File: config.mk
export PLATFORM = asap7
export DESIGN_NAME = hamming_rx_ctrl
export DESIGN_NICKNAME = d
export VERILOG_FILES = /design/src/rtl/hamming_rx_ctrl.sv
export SDC_FILE = /design/constraint.sdc
export NUM_CORES = 1
export LEC_CHECK = 0
export ABC_AREA = 1
export BUFFER_PORTS_ARGS = -buffer_cell BUFx2_ASAP7_75t_R
export CELL_PAD_IN_SITES_DETAIL_PLACEMENT = 2
export CELL_PAD_IN_SITES_GLOBAL_PLACEMENT = 2
export CORE_ASPECT_RATIO = 1.5
export CORE_MARGIN = 0.5
export CORE_UTILIZATION = 39
export CORNER = BC
export DETAILED_ROUTE_END_ITERATION = 7
export MAX_ROUTING_LAYER = M5
export PLACE_DENSITY = 0.81
export REMOVE_ABC_BUFFERS = 1
export SETUP_SLACK_MARGIN = 5.0
export SLEW_MARGIN = 20
export SYNTH_ARGS = -nofsm -noshare
export SYNTH_HDL_FRONTEND = slang
export SYNTH_SLANG_ARGS = --single-unit
File: constraint.sdc
# times in ps, capacitances in fF
create_clock -name clk -period 210 [get_ports clk]
set_input_delay 21 -clock clk [delete_from_list [all_inputs] [get_ports clk]]
set_output_delay 21 -clock clk [all_outputs]
set_load 0.5 [all_outputs]
File: src/rtl/hamming_rx_ctrl.sv
// Receive-side Hamming(7,4) controller: serial bits in, codewords decoded and
// paired into bytes on a valid/ready output, with a saturating corrected-error count.

module hamming_7_4 (
    input  logic [6:0] code,
    output logic [3:0] data,
    output logic       error
);
    logic [2:0] syndrome;

    // code[k-1] holds codeword position k; the syndrome names the flipped position.
    assign syndrome[0] = code[0] ^ code[2] ^ code[4] ^ code[6];
    assign syndrome[1] = code[1] ^ code[2] ^ code[5] ^ code[6];
    assign syndrome[2] = code[3] ^ code[4] ^ code[5] ^ code[6];

    assign data[3] = code[2] ^ (syndrome == 3'd3);
    assign data[2] = code[4] ^ (syndrome == 3'd5);
    assign data[1] = code[5] ^ (syndrome == 3'd6);
    assign data[0] = code[6] ^ (syndrome == 3'd7);
    assign error   = |syndrome;
endmodule

module hamming_rx_ctrl #(
    parameter int ERR_W = 8
) (
    input  logic             clk,
    input  logic             rst,
    input  logic             bit_in,
    input  logic             bit_valid,
    output logic             bit_ready,
    output logic [7:0]       byte_out,
    output logic             byte_valid,
    input  logic             byte_ready,
    output logic             byte_err,
    input  logic             err_clr,
    output logic [ERR_W-1:0] err_count
);
    typedef enum logic [1:0] {
        ST_RECV,
        ST_DECODE,
        ST_WAIT
    } state_t;

    state_t           state_q, state_d;
    logic [2:0]       cnt_q, cnt_d;
    logic [6:0]       cw_q, cw_d;
    logic             sel_hi_q, sel_hi_d;
    logic [3:0]       low_nib_q, low_nib_d;
    logic             pend_err_q, pend_err_d;
    logic [7:0]       hold_byte_q, hold_byte_d;
    logic             hold_err_q, hold_err_d;
    logic [7:0]       byte_out_q, byte_out_d;
    logic             byte_valid_q, byte_valid_d;
    logic             byte_err_q, byte_err_d;
    logic             bit_ready_q, bit_ready_d;
    logic [ERR_W-1:0] err_count_q, err_count_d;

    logic [3:0]       dec_data;
    logic             dec_err;
    logic             bit_acc;
    logic             out_take;

    hamming_7_4 u_dec (
        .code  (cw_q),
        .data  (dec_data),
        .error (dec_err)
    );

    assign bit_acc  = bit_valid && bit_ready_q;
    assign out_take = byte_valid_q && byte_ready;

    always_comb begin
        state_d      = state_q;
        cnt_d        = cnt_q;
        cw_d         = cw_q;
        sel_hi_d     = sel_hi_q;
        low_nib_d    = low_nib_q;
        pend_err_d   = pend_err_q;
        hold_byte_d  = hold_byte_q;
        hold_err_d   = hold_err_q;
        byte_out_d   = byte_out_q;
        byte_err_d   = byte_err_q;
        byte_valid_d = byte_valid_q && !out_take;
        err_count_d  = err_count_q;

        case (state_q)
            ST_RECV: begin
                if (bit_acc) begin
                    // First bit received ends up in cw_q[0] (position 1).
                    cw_d = {bit_in, cw_q[6:1]};
                    if (cnt_q == 3'd6) begin
                        cnt_d   = 3'd0;
                        state_d = ST_DECODE;
                    end else begin
                        cnt_d = cnt_q + 3'd1;
                    end
                end
            end
            ST_DECODE: begin
                state_d = ST_RECV;
                if (!sel_hi_q) begin
                    low_nib_d  = dec_data;
                    pend_err_d = dec_err;
                    sel_hi_d   = 1'b1;
                end else begin
                    sel_hi_d = 1'b0;
                    if (!byte_valid_q || out_take) begin
                        byte_out_d   = {dec_data, low_nib_q};
                        byte_err_d   = dec_err | pend_err_q;
                        byte_valid_d = 1'b1;
                    end else begin
                        hold_byte_d = {dec_data, low_nib_q};
                        hold_err_d  = dec_err | pend_err_q;
                        state_d     = ST_WAIT;
                    end
                end
            end
            ST_WAIT: begin
                if (out_take) begin
                    byte_out_d   = hold_byte_q;
                    byte_err_d   = hold_err_q;
                    byte_valid_d = 1'b1;
                    state_d      = ST_RECV;
                end
            end
            default: state_d = ST_RECV;
        endcase

        if (err_clr) begin
            err_count_d = '0;
        end else if (state_q == ST_DECODE && dec_err && err_count_q != {ERR_W{1'b1}}) begin
            err_count_d = err_count_q + ERR_W'(1);
        end

        bit_ready_d = (state_d == ST_RECV);
    end

    always_ff @(posedge clk) begin
        if (rst) begin
            state_q      <= ST_RECV;
            cnt_q        <= 3'd0;
            cw_q         <= 7'd0;
            sel_hi_q     <= 1'b0;
            low_nib_q    <= 4'd0;
            pend_err_q   <= 1'b0;
            hold_byte_q  <= 8'd0;
            hold_err_q   <= 1'b0;
            byte_out_q   <= 8'd0;
            byte_valid_q <= 1'b0;
            byte_err_q   <= 1'b0;
            bit_ready_q  <= 1'b1;
            err_count_q  <= '0;
        end else begin
            state_q      <= state_d;
            cnt_q        <= cnt_d;
            cw_q         <= cw_d;
            sel_hi_q     <= sel_hi_d;
            low_nib_q    <= low_nib_d;
            pend_err_q   <= pend_err_d;
            hold_byte_q  <= hold_byte_d;
            hold_err_q   <= hold_err_d;
            byte_out_q   <= byte_out_d;
            byte_valid_q <= byte_valid_d;
            byte_err_q   <= byte_err_d;
            bit_ready_q  <= bit_ready_d;
            err_count_q  <= err_count_d;
        end
    end

    assign bit_ready  = bit_ready_q;
    assign byte_out   = byte_out_q;
    assign byte_valid = byte_valid_q;
    assign byte_err   = byte_err_q;
    assign err_count  = err_count_q;
endmodule

Word-level counts from Yosys, hierarchy flattened
Index checks and enable logic that the tools add are counted.
{"block": "op_classes", "addsub": 2, "multipliers": 0, "div": 0, "order_cmp": 0, "n_eq_ne": 11, "n_shift": 0, "n_mux": 20, "bitwise": 16, "reduce_logical": 17}
{"op": "$mux 8", "n": 3}
{"op": "$pmux 8 s2", "n": 1}
{"op": "$xor 1x1->1", "n": 13}
{"op": "$eq 3x3->1 const B", "n": 4}
{"op": "$mux 2", "n": 5}
{"op": "$add 8x1->8 const B", "n": 1}
{"op": "$ne 8x8->1 const B", "n": 1}
{"op": "$mux 1", "n": 7}
{"op": "$ne 2x2->1 const B", "n": 3}
{"op": "$pmux 2 s3", "n": 1}
{"op": "$logic_and 1x1->1", "n": 5}
{"op": "$logic_not 2->1", "n": 2}
{"op": "$pmux 1 s2", "n": 2}
{"op": "$reduce_and 2->1", "n": 2}
{"op": "$reduce_and 4->1", "n": 1}
{"op": "$add 3x1->3 const B", "n": 1}
{"op": "$eq 3x2->1 const B", "n": 1}
{"op": "$mux 3", "n": 1}
{"op": "$reduce_and 3->1", "n": 1}
{"op": "$reduce_or 3->1", "n": 1}
{"op": "$eq 2x1->1 const B", "n": 1}
{"op": "$eq 2x2->1 const B", "n": 1}
{"op": "$logic_not 1->1", "n": 2}
{"op": "$not 1->1", "n": 2}
{"op": "other kinds (4)", "n": 4}
{"block": "totals", "ff_bits": 46, "latchBits": 0, "ramBits": 0, "romBits": 0, "memories": 0}

Longest topological paths before layout
{"block": "depth", "word_depth": 8, "mapped_depth": 9, "ltp_nobuf": 8}

Cells and area by module
Synthesis repeated with hierarchy kept, for this count alone.
{"block": "hier_totals", "cells_unflattened": 295, "area_unflattened_um2": 37.092}
{"module": "hamming_rx_ctrl", "instances": 1, "cells_each": 260, "area_per_inst_um2": 32.805}
{"module": "hamming_7_4", "instances": 1, "cells_each": 35, "area_per_inst_um2": 4.287}

Least setup slack after synthesis
No wires, ideal clock.
{"block": "synth_path", "path_type": "reg-to-reg", "start": "register cw_q[6]", "end": "register err_count_q[0] (netlist: err_count[0])", "setup_ps": 12.0, "t_arrival_ps": 177.0, "path_slack_ps": 21.0, "stages_incl_launch_ff": 7, "n_path_buf": 0, "path_cell_list": "DFFHQNx1 -> XNOR2x1 -> XOR2x2 -> AND3x4 -> NOR2x2 -> NAND2x1 -> AOI21x1"}
{"block": "synth_via", "elab_chain_cells": 4, "elab_cells_between_ends": 6, "cone_classes": "3 x bitwise; 3 x reduce/logical"}
{"element": "start, declared", "line_no": "46", "text": "logic [6:0] cw_q, cw_d;"}
{"element": "start signal, assigned", "line_no": "156", "text": "cw_q <= cw_d;"}
{"element": "$xor 1x1->1 (on tied branches)", "line_no": "12, 13, 14"}
{"element": "$reduce_or 3->1 *", "line_no": "20", "text": "assign error = |syndrome;"}
{"element": "$logic_and 1x1->1 * (2 in series)", "line_no": "131", "text": "end else if (state_q == ST_DECODE && dec_err && err_count_q != {ERR_W{1'b1}}) begin"}
{"element": "end signal, assigned", "line_no": "166", "text": "err_count_q <= err_count_d;"}
{"element": "end, declared", "line_no": "56", "text": "logic [ERR_W-1:0] err_count_q, err_count_d;"}
Mark *: on every way between the ends. The rest lies on a longest branch, timed or not.
A chain may end at the register's enable or synchronous reset.

Final worst setup path
{"block": "layout_path", "start": "register cw_q[6]", "end": "register err_count_q[3] (netlist: err_count[3])"}
Same word-level chain as after synthesis.

==> results.md <==
* Max_slew headroom at around four fifths
* Logic pwr share at between 10% and 20%
* CP Cell Sequence: XNOR2x1, XOR2x2, AND3x4, NOR2x2, NAND2x1, AOI21x1
* Final Max Tran Viols at 0
* Final Hold Fails at 0
* Leakage at between 20 and 25 nW
* Sw Ratio at between 20% and 30%
* Core area at just under 90 um^2
* Ranking of synthesized cells by area: DFFHQNx1 (38%), AOI21x1 (14%), AO21x1 (8.2%), OA21x2 (5.8%), NAND2x1 (5.5%)
* Clk slew on worst S/H paths at about 19 ps
* Tightest Pin Transition at roughly 70 ps
* Via density at roughly 5.6
* Clock buffer depth at 2
* Nets at just over 300
* Fin area at between 40 and 50 um^2
* Cells after synthesis at around 270
* Final GP Congestion at 0.5261
* Vias in the first global route at ~2400
* Final Cycle Share at a little over nine tenths
* Yosys warns at 1
* Setup violators final at 0
* Min-delay worst type: in -> reg
* Internal Pwr Total at ~0.48 mW
* Total chip power at ~0.67 mW
* Post-synthesis cell type count at 27
* Row count at between 40 and 50
* Post-CTS setup buffers at 0
* DIE WIDTH at 8.742 um
* Slowest cell on crit path: DFFHQNx2
* Clk Latency, worst-skew pair at about 43 ps
* Post-Layout Cell Count at 389
* Gr usage total at between 10 and 15%
* CTS tree: done
* Startpoint Class: register
* Post-synthesis cell type with the largest combined area: DFFHQNx1
* Post-DRT Antenna Nets at 0
* Inst Count DP at 378
* Crit path max-delay family: XOR/XNOR gates
* Critical path arrival at around 230 ps
* Fmax at 5064 MHz
* Max-cap viol count at 0
* Synth top area share at a little under two fifths
* Ant. Diodes at 0
* CTS Root Cell: BUFx4
* I/O pins at 25
* Endpoint class of the critical path: register
* Clock Power Share at between 20% and 30%
* Post-Syn Area at 35.07 um^2
* Area delta synth->final at 15.38%
* GRT overflow at 0
* Worst path bufs/invs at 0
* Share of layout cells above drive strength 1 at a little under 30%
* Critical Path Fanout Max at 7
* Drt drc at 0
* Reg power frac at between 50 and 60%
* Fin Setup TNS at 0 ps
* Clock Sinks at between 40 and 50
* Slack of the worst reg-to-reg path at 13 ps
* H-tree Lvls at 2
* Die Span Y at around 13 um
* Core Util, Final at 46.53%
* Pre-antenna DRT Iters at 3
* First-pass GRT wire length at 1102 um
* RSZ-0062 raised after global routing: no
* Port Buf Inserts at 24
* CTS Buf Count at 5
* Wire per inst at approximately 1.6 um
* Worst Clk Skew at ~2.5 ps
* Vias at 2179
* CP max stage delay at between 50 and 60 ps
* Syn Area/Cell at approximately 0.13 um^2
* #FFs+latches synth at 46
* Starting Density at 40.33%
* Placement Cell Area at 39.37 um^2
* Crit Path Class: reg -> reg
* WHS at between 1 and 1.5 ps
* Final-layout fill cell count at between 500 and 600
* Starting DRT DRC Count at 16
* Tmin final at ~200 ps
* NetSw at about 0.19 mW
* Largest net degree at the start of global routing at 28
* Worst VDD drop at 4.669 mV
* Status: complete, no violations
* Routed WL at 639 um
* Req. time, crit path at ~240 ps
* Pwr Density at roughly 17000 mW/mm^2
* Register area share after synthesis at 38.25%
* Die Area at roughly 110 um^2
* Setup WS post-layout at 12.55 ps
* Dpl ws at between 5 and 6 ps
* Post-DP HPWL at approximately 520 um
path summary, 6_finish.rpt:
check,cells past startpoint,end,from
setup reg to reg,6,err_count[3],cw_q[6]
setup / recovery,6,err_count[3],cw_q[6]
hold / removal,3,byte_valid,byte_ready
hold reg to reg,1,byte_out[0],byte_out[0]
cell families after synthesis:
logic type | Yosys count | synth area share (%)
XOR/XNOR | 16 | 7.484
AO/OA/AOI/OAI | 102 | 30.35
buffers and inverters | 46 | 7.152
AND/OR/NAND/NOR | 59 | 16.76
flip-flops | 46 | 38.25
synthesized netlist by cell type:
| cell type | count |
|---|---|
| BUFx6f | 1 |
| AND5x1 | 1 |
| OAI21x1 | 7 |
| INVx1 | 32 |
| INVx2 | 3 |
| OA21x2 | 20 |
| XOR2x2 | 11 |
| XOR2x1 | 3 |
| NOR2x1 | 20 |
| AND3x4 | 1 |
| XNOR2x1 | 1 |
| AND3x1 | 1 |
| XNOR2x2 | 1 |
| OR4x1 | 2 |
| AND4x1 | 1 |
| NOR2x2 | 4 |
| OR2x2 | 1 |
| AO21x1 | 33 |
| AND2x2 | 2 |
| DFFHQNx1 | 46 |
| NOR3x1 | 4 |
| INVx3 | 1 |
| BUFx2 | 7 |
| NAND2x1 | 22 |
| BUFx4f | 1 |
| AOI21x1 | 42 |
| BUFx3 | 1 |
state kept, by name (all words and copies together), names as in the netlist, 2 cells and up:
name,flops
state_q,2
byte_out,8
err_count,8
hold_byte_q,8
cnt_q,3
low_nib_q,4
cw_q,7
power groups by stage:
stage          Sequential, mW  Clock [mW]  Combinational (mW)
3_5_place_dp            0.354           0               0.128
4_1_cts                 0.341       0.204               0.130
5_1_grt                 0.341       0.214               0.135
6_report                0.341       0.200               0.129
3_3_place_gp            0.354           0               0.127
2_1_floorplan           0.354           0               0.107
worst min-delay path: stages:
cell	delay, ps
BUFx2	11
NOR2x1	8
OA21x2	17
routing by layer:
layer / part of all wire, % / global-route usage [%] / wire length, um
M2: 35 / 14.95 / 226
M3: 59 / 18.56 / 376
M4: 3.1 / 1.904 / 20
M5: 2.5 / 2.434 / 16
M6: 0 / - / 0
M7: 0 / - / 0
area by class of cell:
class / instances / area (um^2) / share of cell area (%)
Tap cell: 84 / 2.449 / 6.054
Timing Repair Buffer: 38 / 2.931 / 7.243
Sequential cell: 46 / 13.43 / 33.19
Inverter: 36 / 1.648 / 4.072
Clock buffer: 8 / 0.8602 / 2.126
Multi-Input combinational cell: 177 / 19.14 / 47.32
layout by cell type, fill, tap and decap left out, types with 2 or more instances in the layout:
cell / instances
BUFx2: 27
BUFx4f: 3
NOR2x1: 20
AOI21x1: 42
BUFx3: 11
INVx2: 3
NAND2x1: 22
AND2x2: 2
XOR2x2: 11
AO21x1: 33
BUFx4: 5
XOR2x1: 3
OAI21x1: 7
OR4x1: 2
NOR2x2: 4
INVx1: 32
DFFHQNx1: 45
OA21x2: 20
NOR3x1: 4
what timing repair did:
action,in CTS,in global routing
setup endpoints to repair,0,6
resized for setup,0,1
hold endpoints to repair,3,0
hold buffers,3,0
Power figures use the tool's default switching activity.
